## src/rtl/mult_div_unit.sv

```systemverilog
// Iterative multiply/divide unit holding the HI/LO registers.
// Each operation is one shift-add or restoring-division step per clock.
module mult_div_unit #(
  parameter int WIDTH = 32
) (
  input  logic             clock,
  input  logic             reset,
  input  logic             start,
  input  logic [1:0]       op,
  input  logic [WIDTH-1:0] a,
  input  logic [WIDTH-1:0] b,
  input  logic             hi_wr,
  input  logic             lo_wr,
  input  logic [WIDTH-1:0] wdata,
  output logic             busy,
  output logic             done,
  output logic             div_zero,
  output logic [WIDTH-1:0] hi,
  output logic [WIDTH-1:0] lo
);
  localparam int CW = $clog2(WIDTH) + 1;

  typedef enum logic [1:0] {IDLE, MULT, DIV, FINISH} state_e;

  state_e               state_q, state_d;
  logic [2*WIDTH-1:0]   acc_q, acc_d;
  logic [WIDTH-1:0]     opnd_q, opnd_d;
  logic [WIDTH-1:0]     hi_q, hi_d, lo_q, lo_d;
  logic [CW-1:0]        cnt_q, cnt_d;
  logic                 is_div_q, is_div_d;
  logic                 neg_res_q, neg_res_d;
  logic                 neg_rem_q, neg_rem_d;
  logic                 dz_q, dz_d;
  logic                 done_q, done_d;
  logic                 div_zero_q, div_zero_d;

  logic                 sgn;
  logic [WIDTH-1:0]     a_mag, b_mag;
  logic [WIDTH:0]       madd, rem_sh, diff;
  logic [2*WIDTH-1:0]   mult_next, div_next, prod;
  logic [WIDTH-1:0]     quo, rem;

  assign sgn   = ~op[0];
  assign a_mag = (sgn && a[WIDTH-1]) ? -a : a;
  assign b_mag = (sgn && b[WIDTH-1]) ? -b : b;

  // acc = {partial product, remaining multiplier bits}; carry shifts back in
  assign madd      = {1'b0, acc_q[2*WIDTH-1:WIDTH]} + (acc_q[0] ? {1'b0, opnd_q} : '0);
  assign mult_next = {madd, acc_q[WIDTH-1:1]};

  // acc = {remainder, dividend bits shifting into quotient}
  assign rem_sh   = acc_q[2*WIDTH-1:WIDTH-1];
  assign diff     = rem_sh - {1'b0, opnd_q};
  assign div_next = diff[WIDTH] ? {rem_sh[WIDTH-1:0], acc_q[WIDTH-2:0], 1'b0}
                                : {diff[WIDTH-1:0],   acc_q[WIDTH-2:0], 1'b1};

  assign prod = neg_res_q ? -acc_q : acc_q;
  assign quo  = neg_res_q ? -acc_q[WIDTH-1:0] : acc_q[WIDTH-1:0];
  assign rem  = neg_rem_q ? -acc_q[2*WIDTH-1:WIDTH] : acc_q[2*WIDTH-1:WIDTH];

  always_comb begin
    state_d    = state_q;
    acc_d      = acc_q;
    opnd_d     = opnd_q;
    hi_d       = hi_q;
    lo_d       = lo_q;
    cnt_d      = cnt_q;
    is_div_d   = is_div_q;
    neg_res_d  = neg_res_q;
    neg_rem_d  = neg_rem_q;
    dz_d       = dz_q;
    done_d     = 1'b0;
    div_zero_d = div_zero_q;
    case (state_q)
      IDLE: begin
        if (start) begin
          is_div_d   = op[1];
          neg_res_d  = sgn && (a[WIDTH-1] ^ b[WIDTH-1]);
          neg_rem_d  = sgn && a[WIDTH-1];
          opnd_d     = op[1] ? b_mag : a_mag;
          acc_d      = {{WIDTH{1'b0}}, (op[1] ? a_mag : b_mag)};
          cnt_d      = '0;
          dz_d       = op[1] && (b == '0);
          div_zero_d = 1'b0;
          state_d    = (op[1] && (b == '0)) ? FINISH : (op[1] ? DIV : MULT);
        end else begin
          if (hi_wr) hi_d = wdata;
          if (lo_wr) lo_d = wdata;
        end
      end
      MULT, DIV: begin
        acc_d = (state_q == MULT) ? mult_next : div_next;
        cnt_d = cnt_q + CW'(1);
        if (cnt_q == CW'(WIDTH - 1)) state_d = FINISH;
      end
      FINISH: begin
        done_d  = 1'b1;
        state_d = IDLE;
        if (dz_q) begin
          div_zero_d = 1'b1;
        end else if (is_div_q) begin
          hi_d = rem;
          lo_d = quo;
        end else begin
          hi_d = prod[2*WIDTH-1:WIDTH];
          lo_d = prod[WIDTH-1:0];
        end
      end
      default: state_d = IDLE;
    endcase
  end

  always_ff @(posedge clock or posedge reset) begin
    if (reset) begin
      state_q    <= IDLE;
      acc_q      <= '0;
      opnd_q     <= '0;
      hi_q       <= '0;
      lo_q       <= '0;
      cnt_q      <= '0;
      is_div_q   <= 1'b0;
      neg_res_q  <= 1'b0;
      neg_rem_q  <= 1'b0;
      dz_q       <= 1'b0;
      done_q     <= 1'b0;
      div_zero_q <= 1'b0;
    end else begin
      state_q    <= state_d;
      acc_q      <= acc_d;
      opnd_q     <= opnd_d;
      hi_q       <= hi_d;
      lo_q       <= lo_d;
      cnt_q      <= cnt_d;
      is_div_q   <= is_div_d;
      neg_res_q  <= neg_res_d;
      neg_rem_q  <= neg_rem_d;
      dz_q       <= dz_d;
      done_q     <= done_d;
      div_zero_q <= div_zero_d;
    end
  end

  assign busy     = (state_q != IDLE);
  assign done     = done_q;
  assign div_zero = div_zero_q;
  assign hi       = hi_q;
  assign lo       = lo_q;
endmodule
```

## config.mk

```make
export PLATFORM = asap7
export DESIGN_NAME = mult_div_unit
export DESIGN_NICKNAME = d
export VERILOG_FILES = /design/src/rtl/mult_div_unit.sv
export SDC_FILE = /design/constraint.sdc
export NUM_CORES = 1
export LEC_CHECK = 0
export ABC_AREA = 1
export BUFFER_PORTS_ARGS = -buffer_cell BUFx4_ASAP7_75t_R
export CAP_MARGIN = 25
export CORE_UTILIZATION = 45
export CORNER = BC
export DETAILED_ROUTE_END_ITERATION = 8
export PLACE_DENSITY = 0.72
export SYNTH_ARGS = -nofsm -noshare
export SYNTH_HDL_FRONTEND = slang
export SYNTH_SLANG_ARGS = --single-unit
```

## constraint.sdc

```tcl
# times in ps, capacitances in fF
create_clock -name clock -period 465 [get_ports clock]
set_input_delay 23.25 -clock clock [delete_from_list [all_inputs] [get_ports clock]]
set_output_delay 23.25 -clock clock [all_outputs]
set_load 2 [all_outputs]
```

==> run summary, run 1 <==
The sequential fraction of the synthesis area was 20.9%; the area added between synthesis and finish was 13.0%. The tools report the initial detailed-routing violation count as 547. The cell internal power dissipation is 0.00422 W, and the starting density of the core is 45.6%. The number of hold-slack violations in the final timing report was 1. The total leakage power was 198 nW; the detailed-routed wire length on M4 was 1.24 mm. Global routing consumed, on the M3 layer, 27.1% of the routing resources. Synthesis produced 2750 cells. The tools report the normalized max-slew margin as 30.2%. Most common flop cell mapped by yosys: DFFASRHQNx1_ASAP7_75t_R.

After layout, the minimum clock period comes to 364 ps. The worst hold path terminates at hi[11]. Global routing consumed, over all layers together, 13.4% of the routing resources. The clock tree root buffer cell is BUFx8_ASAP7_75t_R. In this run the register-to-register setup slack is 101 ps. In this run switching power makes up 53.7% of total power. For the total core area, the log shows 692 sq um.

For the post-layout utilization of the core, the log shows 51.5%. Worst hold margin: -0.172 ps. The run finished, with violations left.

The storage element area was 66.0 sq um; the hold-critical path depth was 5. The tools report the number of global-route vias before repair as 23100. Dividing total power by cell area gives a power density of 25500 nW/um^2.

The run gives 0 as the max-slew violation count. The min-delay analysis places its worst path in the category in2reg. The tools report the CTS buffer count as 17. The multi-input combinational cell area was 217 sq um; the worst ir drop on vdd was 10500 uV. In this run, synthesis produced a sequential element count of 174. After clock tree synthesis, the clock-pin slew on the worst setup and hold paths is 15 ps. After detailed routing, the number of vias per cell comes to 7.80. The clock drives 174 sinks. The data arrival time at the worst-slack endpoint was 410 ps. Tracing the worst setup path back leads to its startpoint at acc_q[0]. For the net load switching power, the log shows 0.00488 W. Count of inserted antenna diode cells: 0. STA classifies the critical path endpoint as a register.

The detailed router put a total of 3.15 mm of wire on M2. The tools report the distinct cell type count of the synthesized netlist as 49. The tools report the routed wire length as 9.00 mm. Detailed routing placed a total of 4.40 mm of wire on M3. The final reports fail on hold timing.

The M2 usage in global routing is 31.4%. The clock arrives with 9.42 ps of skew. The routed layout has 26300 vias. After detailed routing, the average wire length per cell comes to 2.66 microns.

The die outline area is 810 sq um. The logic depth of the worst register-to-register path came out at 14. Setup total negative slack on the finished layout was measured at 0 ps. The worst path uses 78.3% of the clock period.

Cells with a size suffix above 1 make up 26.8% of the layout. The H-tree generated during clock tree synthesis spans 4 levels. The post-synthesis cell area was 315 sq um. TritonCTS built the clock tree. The first detailed-routing pass ran for 4 iterations. At the later pin of the worst-skew pair, clock insertion delay measures 66 ps. The layer carrying the most global-route usage is M2. The post-cts repair resize count was 0; the largest fanout of any net on the critical path was 36. The share of total power in sequential cells was 16.2%; the M4 usage in global routing was 4.31%.

For the pin with the worst max-slew slack, the measured transition is 223 ps. Critical path class: reg2reg. After filler insertion, the fill cell instance count of the layout stands at 3767.

The overall die width is 28.5 microns, and the setup violation total in the final timing report is 0. Hold path startpoint: wdata[11]. The kind of start point of the critical path was a register.

The row count is 97. The proportion of power drawn by combinational gates was 76.2%. The logs give 7.24 mm for the estimated wirelength of the detail-placed design and 0 for the count of max-cap constraint violations.

The congestion estimate from routability-driven global placement came to 0.662. In the routed design, unresolved DRC markers number 0. For the post-route antenna net violation count, the log shows 0.

The run gives 75 as the largest net degree at the start of global routing. At the end of the flow, the number of nets in the layout was 3228. The run gives 2 as the number of buffers on the longest clock path. Setup repair after global routing left no endpoint under its margin. For this run, the top clock speed supported by timing is 2750 MHz. The number of buffers inserted by port buffering is 169, and the number of top-level pins is 170. The worst register-to-register path ends at acc_q[62]. In the synthesized netlist the async set-or-reset flop fraction comes to 100%. After synthesis, the mean cell area works out to 0.115 sq um. The count of yosys warnings during synthesis is 1, and the fraction of power consumed by the clock network is 7.6%. Wire length of the first global-routing pass: 13.3 mm. The tools report the startpoint of the lowest-slack register-to-register path as acc_q[0]. The overall die height is 28.5 microns, and the required time at the endpoint of the critical path is 511 ps. The total overflow left after global routing is 0.
## area by class of cell
cell class                      instances  share of cell area, %
Multi-Input combinational cell       1984                   60.9
Sequential cell                       174                   18.5
Timing Repair Buffer                  313                   8.01
Inverter                              459                   5.78
Tie cell                              174                   2.14
Tap cell                              243                   1.99
Clock buffer                           17                   1.49
Clock inverter                         15                   1.18
## worst max-delay path by stage
| stage | end | slack [ps] | depth (start not counted) |
|---|---|---|---|
| finish | acc_q[62] | 101 | 14 |
| global route | acc_q[46] | 90 | 14 |
| global placement | acc_q[48] | 116 | 14 |
| floorplan | acc_q[0] | 114 | 1 |
| CTS | acc_q[48] | 108 | 14 |
| detailed placement | acc_q[48] | 112 | 14 |
## stage by stage
stage          cell area (sq um)  worst slack [ps]  instances  hold WS, ps  power (W)
3_3_place_gp                 339               116       3234         39.3    0.00820
5_1_grt                      356              89.7       3379        0.163    0.00936
3_5_place_dp                 339               112       3234         39.4    0.00824
6_report                     356               101       3379       -0.172    0.00910
2_1_floorplan                323               114       2923         26.6    0.00738
4_1_cts                      356               108       3378       0.0121    0.00899
## logic make-up (layout without fill, tap and decap cells)
logic type,count (synthesis),count (layout),share of synthesized area [%]
AOI/OAI and AO/OA,951,951,34.2
and+or+nand+nor,887,887,27.2
adders and majority gates,8,8,0.379
DFF,174,174,20.9
other,1,174,0.0139
buffers and inverters,591,804,10.3
xor gates and xnor gates,138,138,7.03
## cell usage after synthesis, types with 28 or more instances
library cell	instances	share of area, %
DFFASRHQNx1_ASAP7_75t_R	174	21
XNOR2x2_ASAP7_75t_R	39	2.0
AOI21x1_ASAP7_75t_R	269	10
NOR2x1_ASAP7_75t_R	300	8.3
INVx1_ASAP7_75t_R	432	6.0
BUFx2_ASAP7_75t_R	93	2.2
OA22x2_ASAP7_75t_R	29	1.3
AND2x2_ASAP7_75t_R	89	2.5
XOR2x2_ASAP7_75t_R	98	5.0
NAND2x1_ASAP7_75t_R	259	7.2
AO221x1_ASAP7_75t_R	34	1.6
AO21x1_ASAP7_75t_R	203	5.6
AND3x1_ASAP7_75t_R	65	1.8
NOR2x2_ASAP7_75t_R	28	1.3
AOI22x1_ASAP7_75t_R	34	1.6
NAND2x2_ASAP7_75t_R	29	1.3
OA21x2_ASAP7_75t_R	119	3.9
NAND3x1_ASAP7_75t_R	40	2.0
OAI21x1_ASAP7_75t_R	224	8.3
## critical path, stage by stage, from the launching register on
cell                     delay, ps
DFFASRHQNx1_ASAP7_75t_R         76
BUFx6f_ASAP7_75t_R              37
NOR2x2_ASAP7_75t_R              18
NAND2x1_ASAP7_75t_R             13
INVx1_ASAP7_75t_R               14
NOR2x1_ASAP7_75t_R              24
NAND2x2_ASAP7_75t_R             23
OAI21x1_ASAP7_75t_R             19
AOI21x1_ASAP7_75t_R             28
INVx2_ASAP7_75t_R               12
OAI21x1_ASAP7_75t_R             13
NAND3x1_ASAP7_75t_R              9
AOI21x1_ASAP7_75t_R             12
AOI21x1_ASAP7_75t_R             10
OAI21x1_ASAP7_75t_R             10
## per-layer routing
metal	vias to the layer above	part of all wire, %
M3	2026	49
M1	9595	-
M4	172	14
M6	0	0
M2	14600	35
M5	0	2.3
M7	-	0
## repair_timing
item                                   4_1_cts  5_1_grt
hold buffers                               112        1
setup buffers                                0        0
endpoints found under the hold margin      124        1
## power by group through the flow
stage | clock, W | sequential (W) | combinational, W
final | 0.000693 | 0.00147 | 0.00694
after detailed placement | 0 | 0.00147 | 0.00677
after CTS | 0.000694 | 0.00146 | 0.00684
after global placement | 0 | 0.00147 | 0.00673
after floorplan | 0 | 0.00127 | 0.00611
after global routing | 0.000712 | 0.00149 | 0.00716
## flip-flops by register name, summed over array words and instances, names as in the netlist
register   cells
acc_q         64
cnt_q          6
div_zero       1
done           1
dz_q           1
hi            32
is_div_q       1
lo            32
neg_rem_q      1
neg_res_q      1
opnd_q        32
state_q        2
## cell usage in the layout (no fill, tap or decap), types with 16 or more instances in the layout
cell type                instances
INVx1_ASAP7_75t_R              429
NOR2x1_ASAP7_75t_R             298
AOI21x1_ASAP7_75t_R            269
NAND2x1_ASAP7_75t_R            259
OAI21x1_ASAP7_75t_R            224
AO21x1_ASAP7_75t_R             203
DFFASRHQNx1_ASAP7_75t_R        174
TIEHIx1_ASAP7_75t_R            174
BUFx4_ASAP7_75t_R              169
OA21x2_ASAP7_75t_R             119
BUFx2_ASAP7_75t_R              113
XOR2x2_ASAP7_75t_R              98
AND2x2_ASAP7_75t_R              89
AND3x1_ASAP7_75t_R              65
NAND3x1_ASAP7_75t_R             40
XNOR2x2_ASAP7_75t_R             39
AOI22x1_ASAP7_75t_R             34
AO221x1_ASAP7_75t_R             34
NOR2x2_ASAP7_75t_R              30
NAND2x2_ASAP7_75t_R             29
OA22x2_ASAP7_75t_R              29
INVx2_ASAP7_75t_R               25
BUFx3_ASAP7_75t_R               25
AND4x1_ASAP7_75t_R              23
AOI221x1_ASAP7_75t_R            17
BUFx16f_ASAP7_75t_R             16
Power figures use the tool's default switching activity.
==> run 2: changes to the inputs <==
- ABC_AREA: 1 -> 0
- PLACE_DENSITY: 0.72 -> 0.75
- clock period: 465 -> 330 ps (I/O delays scaled with it)
==> run 2 against run 1 <==
  * The run ends with hold timing, setup timing unresolved
  * Clock power up 33%
  * Power up 18%
  * Cell count down 13%
  * Largest power group unchanged
  * Highest routed layer is now M6
==> run summary, run 2 <==
The run finished, with violations left. The checks that failed: hold timing, setup timing. After synthesis, the cell types taking the most area are DFFASRHQNx1_ASAP7_75t_R, XNOR2x2_ASAP7_75t_R, AO21x1_ASAP7_75t_R. The clock slew at the register clock pins of the worst setup and hold paths is 12 ps. The detail route stage leaves a number of antenna-violating nets equal to 0. The post-synthesis cell area was 283 sq um. The length of routed M3 wiring came out at 3.96 mm. The area growth from synthesis to layout is 16.8%. The number of hold-slack violations in the final timing report was 2. In the final layout, flip-flops and latches occupy 66.0 sq um. The number of global-route vias before repair came out at 21300. For this design the ratio of total power to cell area is 32600 nW/um^2. The initialized floorplan defines 92 standard-cell rows.

The register with the most flip-flops in the layout has 64 of them. Walking the worst path, the cells encountered are INVx1 > AND2x2 > FAx1 > MAJx2 > OA211x2 > OA21x2 > OA21x2 > OA211x2 > AO211x2 > BUFx6f > NAND2x2 > XNOR2x2 > AO222x2. The worst hold margin was -0.310 ps. The peak per-stage delay on the critical path works out to 43 ps.

The pre-antenna-repair detailed-routing pass consisted of 4 iterations. The routed wire length is 8.32 mm. Wire length of the first global-routing pass: 12.2 mm. The placed instances occupy a cell area of 317 sq um. The worst setup path is of the reg2reg kind. For this block, wires on M2 add up to 2.76 mm. The run gives 217 nW as the total leakage power. Setup skew after layout: 8.70 ps.

Synthesis produced 2302 cells. Among all cell types in the netlist, the one instantiated most often is AO21x1_ASAP7_75t_R. For this run, design rule violations remaining after detail routing come to 0.

The logs give 197 sq um for the multi-input combinational cell area and 11 for the setup violation total in the final timing report. For the required time at the endpoint of the critical path, the log shows 386 ps. The endpoint identified for the worst register-to-register timing path is acc_q[44]. For the largest net degree at the start of global routing, the log shows 81.

Number of nets in the layout: 2836. The clock passes through at most 2 buffers. Overall power consumption after layout is estimated at 0.0108 W. The tool flagged a number of max-cap violations equal to 0. The distinct cell type count of the synthesized netlist was 43; the count of inserted antenna diode cells was 0.

TritonCTS built the clock tree. For the pin with the worst max-slew slack, the measured transition is 177 ps. Largest delay contributor family on the critical path: compound AO/OA/AOI/OAI gates. For the count of yosys warnings during synthesis, the log shows 1. The total area inside the core boundary comes to 622 sq um. The critical path contains buffers and inverters numbering 2 combined. The detailed router finished its first iteration with 678 violations. The detailed-routed wire length on M4 is 1.38 mm, and the design area is 331 sq um. The worst setup path is launched from a register. Setup repair after global routing could not meet its margin everywhere. DFFASRHQNx1_ASAP7_75t_R takes more of the synthesized area than any other cell. After synthesis, the most frequently instantiated cells are AO21x1_ASAP7_75t_R, XNOR2x2_ASAP7_75t_R, AND2x2_ASAP7_75t_R. VDD sags by at most 8820 uV. The overall die width works out to 27.1 microns. The routed layout has 24700 vias. The library cell contributing the largest single delay on the critical path is DFFASRHQNx1_ASAP7_75t_R. The flip-flop and latch count after synthesis works out to 174. The die covers 734 sq um.

The most common library cell in the layout ignoring fill and taps was AO21x1_ASAP7_75t_R. Timing would allow up to 2980 MHz. In this run the vertical extent of the chip is 27.1 microns.

Summed over all layers, the global routing overflow is 0. The largest fanout of any net on the critical path was 8. The run gives 67 ps as the insertion delay to the later sink of the worst-skew pair. After layout, the minimum clock period comes to 335 ps. The number of inserted filler cells in the final layout was 3016; the global routing usage summed across all routing layers was 13.4%.

The share of synthesized registers carrying an async set or reset was 100%. Kind of capture point of the worst setup path: a register. The max-slew violation count came out at 0.

Smallest setup slack after layout: -5.29 ps. TritonCTS created 17 clock buffers. The share of the clock period used by the worst path after layout was 102%; the deepest level of the CTS H-tree was 4.

The synthesized area per cell is 0.123 sq um. At the worst endpoint, the arrival time is 391 ps. In this run the worst hold path is classified as in2async. The number of top-level pins came out at 170.

Counting flops per register, the top entry is acc_q. Leaving out fill and tap cells, the most frequent cells in the layout are AO21x1_ASAP7_75t_R, XNOR2x2_ASAP7_75t_R, AND2x2_ASAP7_75t_R. Clock sink count: 174.

The most common flop cell mapped by yosys is DFFASRHQNx1_ASAP7_75t_R. The tools report the startpoint of the lowest-slack register-to-register path as opnd_q[0]. The HPWL after detailed placement is 6.63 mm.

Of the synthesized area, sequential elements account for 23.3%. The post-layout utilization of the core came out at 53.1%. At the end of routability-driven placement, the weighted congestion stood at 0.655.

Across all register-to-register paths, the minimum setup slack is -5 ps. The tools report the clock tree root buffer cell as BUFx8_ASAP7_75t_R. In this run the tool buffered the top-level ports with 169 buffer cells. Dividing the detail-routed wire length by the instance count gives 2.84 microns. Using the TritonRoute via totals, the vias-per-cell ratio works out to 8.43.

The run gives 45.5% as the starting density of the core. Measured against its own limit, the worst slew margin works out to 44.8%. In this run the biggest area consumer among cell types represents 23.3% of the synthesized area. Counting cells, the worst reg-to-reg path comes to 13. The share of final-layout standard cells stronger than drive strength 1 works out to 47.9%.
run 2: cell types whose count changed after synthesis, sizes merged, moves of 91 or more:
cell / change
NAND2: -157
XNOR2: +176
OAI21: -190
AND2: +91
INV: -283
NOR2: -251
OA211: +117
AOI21: -193
run 2: routing by layer:
metal	vias to the layer above	global-route usage [%]	share of wire (%)
M6	0	0	0.13
M1	8732	-	-
M5	8	2.86	2.4
M3	2358	26.3	48
M4	179	4.65	17
M7	-	0	0
M2	13400	31.5	33
run 2: how the worst max path moves through the flow:
| stage | cells past startpoint | endpoint | startpoint | slack (ps) |
|---|---|---|---|---|
| after floorplan | 17 | acc_q[51] | acc_q[0] | -22 |
| after global placement | 13 | acc_q[38] | opnd_q[0] | 6 |
| after detailed placement | 13 | acc_q[51] | acc_q[0] | 2 |
| after CTS | 13 | acc_q[38] | opnd_q[0] | 0.1 |
| after global routing | 13 | acc_q[44] | opnd_q[0] | -9 |
| final | 13 | acc_q[44] | opnd_q[0] | -5 |
run 2: per-stage QoR:
stage / setup TNS, ps / cells / setup slack, ps
global route: -95.5 / 2926 / -8.82
global placement: 0 / 2823 / 6.28
CTS: 0 / 2915 / 0.102
finish: -34.1 / 2926 / -5.29
floorplan: -96.2 / 2475 / -21.5
detailed placement: 0 / 2823 / 2.50
run 2: kinds of logic after synthesis:
logic type	after synthesis	share of synthesized area, %
compound gates	760	30.1
simple gates	706	22.4
buf+inv	362	7.54
xor+xnor	263	14.9
flops	174	23.3
fa+ha+maj	36	1.72
other cells	1	0.0154
run 2: worst reg2reg max path: stages (launching register included):
cell and delay [ps]:
DFFASRHQNx1_ASAP7_75t_R 43, INVx1_ASAP7_75t_R 14, AND2x2_ASAP7_75t_R 18, FAx1_ASAP7_75t_R 18
MAJx2_ASAP7_75t_R 26, OA211x2_ASAP7_75t_R 26, OA21x2_ASAP7_75t_R 21, OA21x2_ASAP7_75t_R 20
OA211x2_ASAP7_75t_R 25, AO211x2_ASAP7_75t_R 28, BUFx6f_ASAP7_75t_R 21, NAND2x2_ASAP7_75t_R 14
XNOR2x2_ASAP7_75t_R 25, AO222x2_ASAP7_75t_R 28
run 2: final cells by class:
cell class | instances | share of cell area, %
clock buffer | 19 | 1.75
clock inverter | 11 | 0.600
inverter | 176 | 2.35
multi-input combinational | 1765 | 59.4
sequential | 174 | 19.9
tap | 184 | 1.62
tie | 174 | 2.30
timing repair buffer | 423 | 12.0
run 2: where the power goes:
group / internal, W / switching [W]
clock network: 0.000533 / 0.000391
logic: 0.00430 / 0.00389
registers: 0.00133 / 0.000332
run 2: timing repair:
action,CTS,global route
hold buffers,61,0
cloned,0,0
endpoints found under the setup margin,2,26
pin swaps,1,11
hold endpoints to repair,112,0
gates resized for setup,0,16
setup buffers,1,11
==> run 3: changes to the inputs <==
==> constraint.sdc (replaced) <==
# times in ps, capacitances in fF
create_clock -name clock -period 330 [get_ports clock]
set_input_delay 0 -clock clock [delete_from_list [all_inputs] [get_ports clock]]
set_output_delay 0 -clock clock [all_outputs]
set_load 2 [all_outputs]
==> run 3 against run 2 <==
  * The flow finishes with violations (setup timing)
  * First-iteration DRC count rose by 4.0%
  * Sequential power barely moved
  * Clock-buffer cell count up 1
  * Routed wire length increased by 4.1%
  * Cell count grew 5.9%
  * Sequential share of layout area is 0.78 points lower
  * Largest cell class unchanged
  * Largest power group unchanged
==> run summary, run 3 (synthesized netlist as in run 2, its figures left out) <==
The count of max-cap constraint violations is 0. In this run, the number of DRC markers left after iteration 0 of detailed routing was 705. The first global-routing pass estimated 12.8 mm of wire.

The min-delay analysis places its worst path in the category in2reg. The run gives 2828 as the post-placement cell count. For the length of routed M3 wiring, the log shows 4.13 mm. The final reports fail on setup timing.

The tools report the capture instance of the worst register-to-register path as acc_q[44]. The final critical path takes up 101% of the cycle. The run gives 4 as the total iterations of the first detailed-routing run. Cells fill 55.3% of the core in the end. The register-to-register path setup slack was -2 ps. The finished layout holds 3100 standard cells, fillers aside.

TritonCTS built the clock tree. The via count is 25500. Data arrives at the worst endpoint at 388 ps. The clock slew at the register clock pins of the worst setup and hold paths came out at 12 ps. After routing, the total negative slack on setup checks comes to -10.7 ps. In this run the worst path has a maximum fanout of 6. After detailed routing, the total wire length is 8.66 mm. For the clock sink count, the log shows 174. Flip-flop count of the largest register after layout: 64. At the pin with the least slew margin, the transition time is 166 ps. The tree is rooted in a BUFx8_ASAP7_75t_R. During I/O placement, the number of pins put on the boundary was 170.

Routability-driven placement finished with a final weighted congestion of 0.652. In this run the power density over the cells is 31900 nW/um^2. The number of hold-slack violations in the final timing report is 0. The finished cells cover 344 sq um.

Cells with a size suffix above 1 make up 51.2% of the layout. The run gives -2.28 ps as the smallest setup slack after layout. VDD sags by at most 9190 uV. The tools report the beginning of the critical path as opnd_q[0].

In the layout the commonest cells are AO21x1_ASAP7_75t_R, BUFx2_ASAP7_75t_R, XNOR2x2_ASAP7_75t_R. The tools report the startpoint of the lowest-slack register-to-register path as opnd_q[0]. The tools report the instance area at placement as 317 sq um. For the total congestion overflow after global routing, the log shows 0.

Minimum period implied by the final worst setup slack: 332 ps. The worst setup path is captured at a register. The post-route antenna net violation count is 0, and the final routed wire length divided by cell count is 2.79 microns. The floorplan step defined a die boundary enclosing 734 sq um. Summed over all cells, the static leakage comes to 225 nW.

The core region is 622 sq um. The minimum setup slack after placement came out at 1.99 ps. Setup repair after global routing could not meet its margin everywhere. Entering global routing, the biggest net connects 81 pins. The most common library cell in the layout ignoring fill and taps was AO21x1_ASAP7_75t_R.

The average vias per placed instance is 8.24, and the area added between synthesis and finish is 21.5%. For the number of global-route vias before repair, the log shows 22300. The logs give 3008 for the number of nets in the layout and 13.9% for the global routing usage summed across all routing layers.

The tools report the deepest level of the CTS H-tree as 4. The M2 wire length is 2.82 mm, and the estimated wirelength of the detail-placed design is 6.67 mm. The required time at the endpoint of the critical path was 386 ps; the number of buffers inserted by port buffering was 169. In this run the tightest slew margin relative to its limit is 48.0%. At the later pin of the worst-skew pair, clock insertion delay measures 66 ps. The run gives 1.45 mm as the detailed-routed wire length on M4. The row count was 92.

The critical path class was reg2reg. For the number of DRC violations after detailed routing, the log shows 0. The max-slew violation count is 0.

Setup violations remaining at the end of the flow were counted as 6. The CTS buffer count is 17, and the logic depth of the worst register-to-register path is 13. Timing would allow up to 3010 MHz. The initial utilization of the core area, before any placement, comes to 45.5%. The overall die width works out to 27.1 microns. 0 antenna diodes ended up in the layout. The die is 27.1 microns tall.

acc_q holds more flip-flops than any other register. The number of buffers on the longest clock path is 2, and the setup skew after layout is 9.06 ps. The hold path startpoint was b[12]. The kind of start point of the critical path was a register. The run finished, with violations left. The most critical setup path has its endpoint at acc_q[44].
run 3: stage by stage:
stage                     power, W  hold slack [ps]
after floorplan            0.00826             4.51
after global placement     0.00958             32.3
after detailed placement   0.00965             31.8
after CTS                   0.0108            0.137
after global routing        0.0112             1.50
final                       0.0110             3.62
run 3: where the power goes:
group	total [W]	internal, W	switching (W)
logic	0.00837	0.00443	0.00394
registers	0.00167	0.00133	0.000341
clock network	0.000951	0.000543	0.000408
total	0.0110	0.00630	0.00469
run 3: worst min path at each step:
stage | to | slack [ps] | cells past startpoint
final | opnd_q[12] | 4 | 5
after global routing | opnd_q[15] | 2 | 4
after floorplan | neg_res_q | 5 | 2
after detailed placement | neg_res_q | 32 | 3
after global placement | neg_res_q | 32 | 3
after CTS | opnd_q[1] | 0.1 | 5
run 3: area by class of cell:
class	instances	area, sq um
Fill cell	2868	278
Multi-Input combinational cell	1765	196
Sequential cell	174	66.0
Timing Repair Buffer	595	52.3
Inverter	176	7.79
Tie cell	174	7.61
Clock buffer	20	5.89
Tap cell	184	5.37
Clock inverter	12	3.00
run 3: critical path, cell delays in order, from the launching register on:
cell and delay (ps):
DFFASRHQNx1_ASAP7_75t_R 46, INVx2_ASAP7_75t_R 10, AND2x4_ASAP7_75t_R 15, FAx1_ASAP7_75t_R 18
MAJx2_ASAP7_75t_R 29, OA211x2_ASAP7_75t_R 26, OA21x2_ASAP7_75t_R 20, OA21x2_ASAP7_75t_R 20
OA211x2_ASAP7_75t_R 25, AO211x2_ASAP7_75t_R 28, BUFx4f_ASAP7_75t_R 21, NAND2x1_ASAP7_75t_R 12
XNOR2x2_ASAP7_75t_R 25, AO222x2_ASAP7_75t_R 29
run 3: routing by layer:
layer / global-route usage, % / part of all wire (%)
M2: 32.5 / 33
M3: 27.6 / 48
M4: 4.58 / 17
M5: 3.04 / 2.7
M6: 0 / 0.16
M7: 0 / 0
run 3: what timing repair did:
action / CTS / global route
setup buffers: 0 / 15
resized for setup: 2 / 16
gates cloned: 0 / 1
pin swaps: 0 / 16
hold buffers: 224 / 0
hold endpoints to repair: 174 / 0
endpoints found under the setup margin: 3 / 34
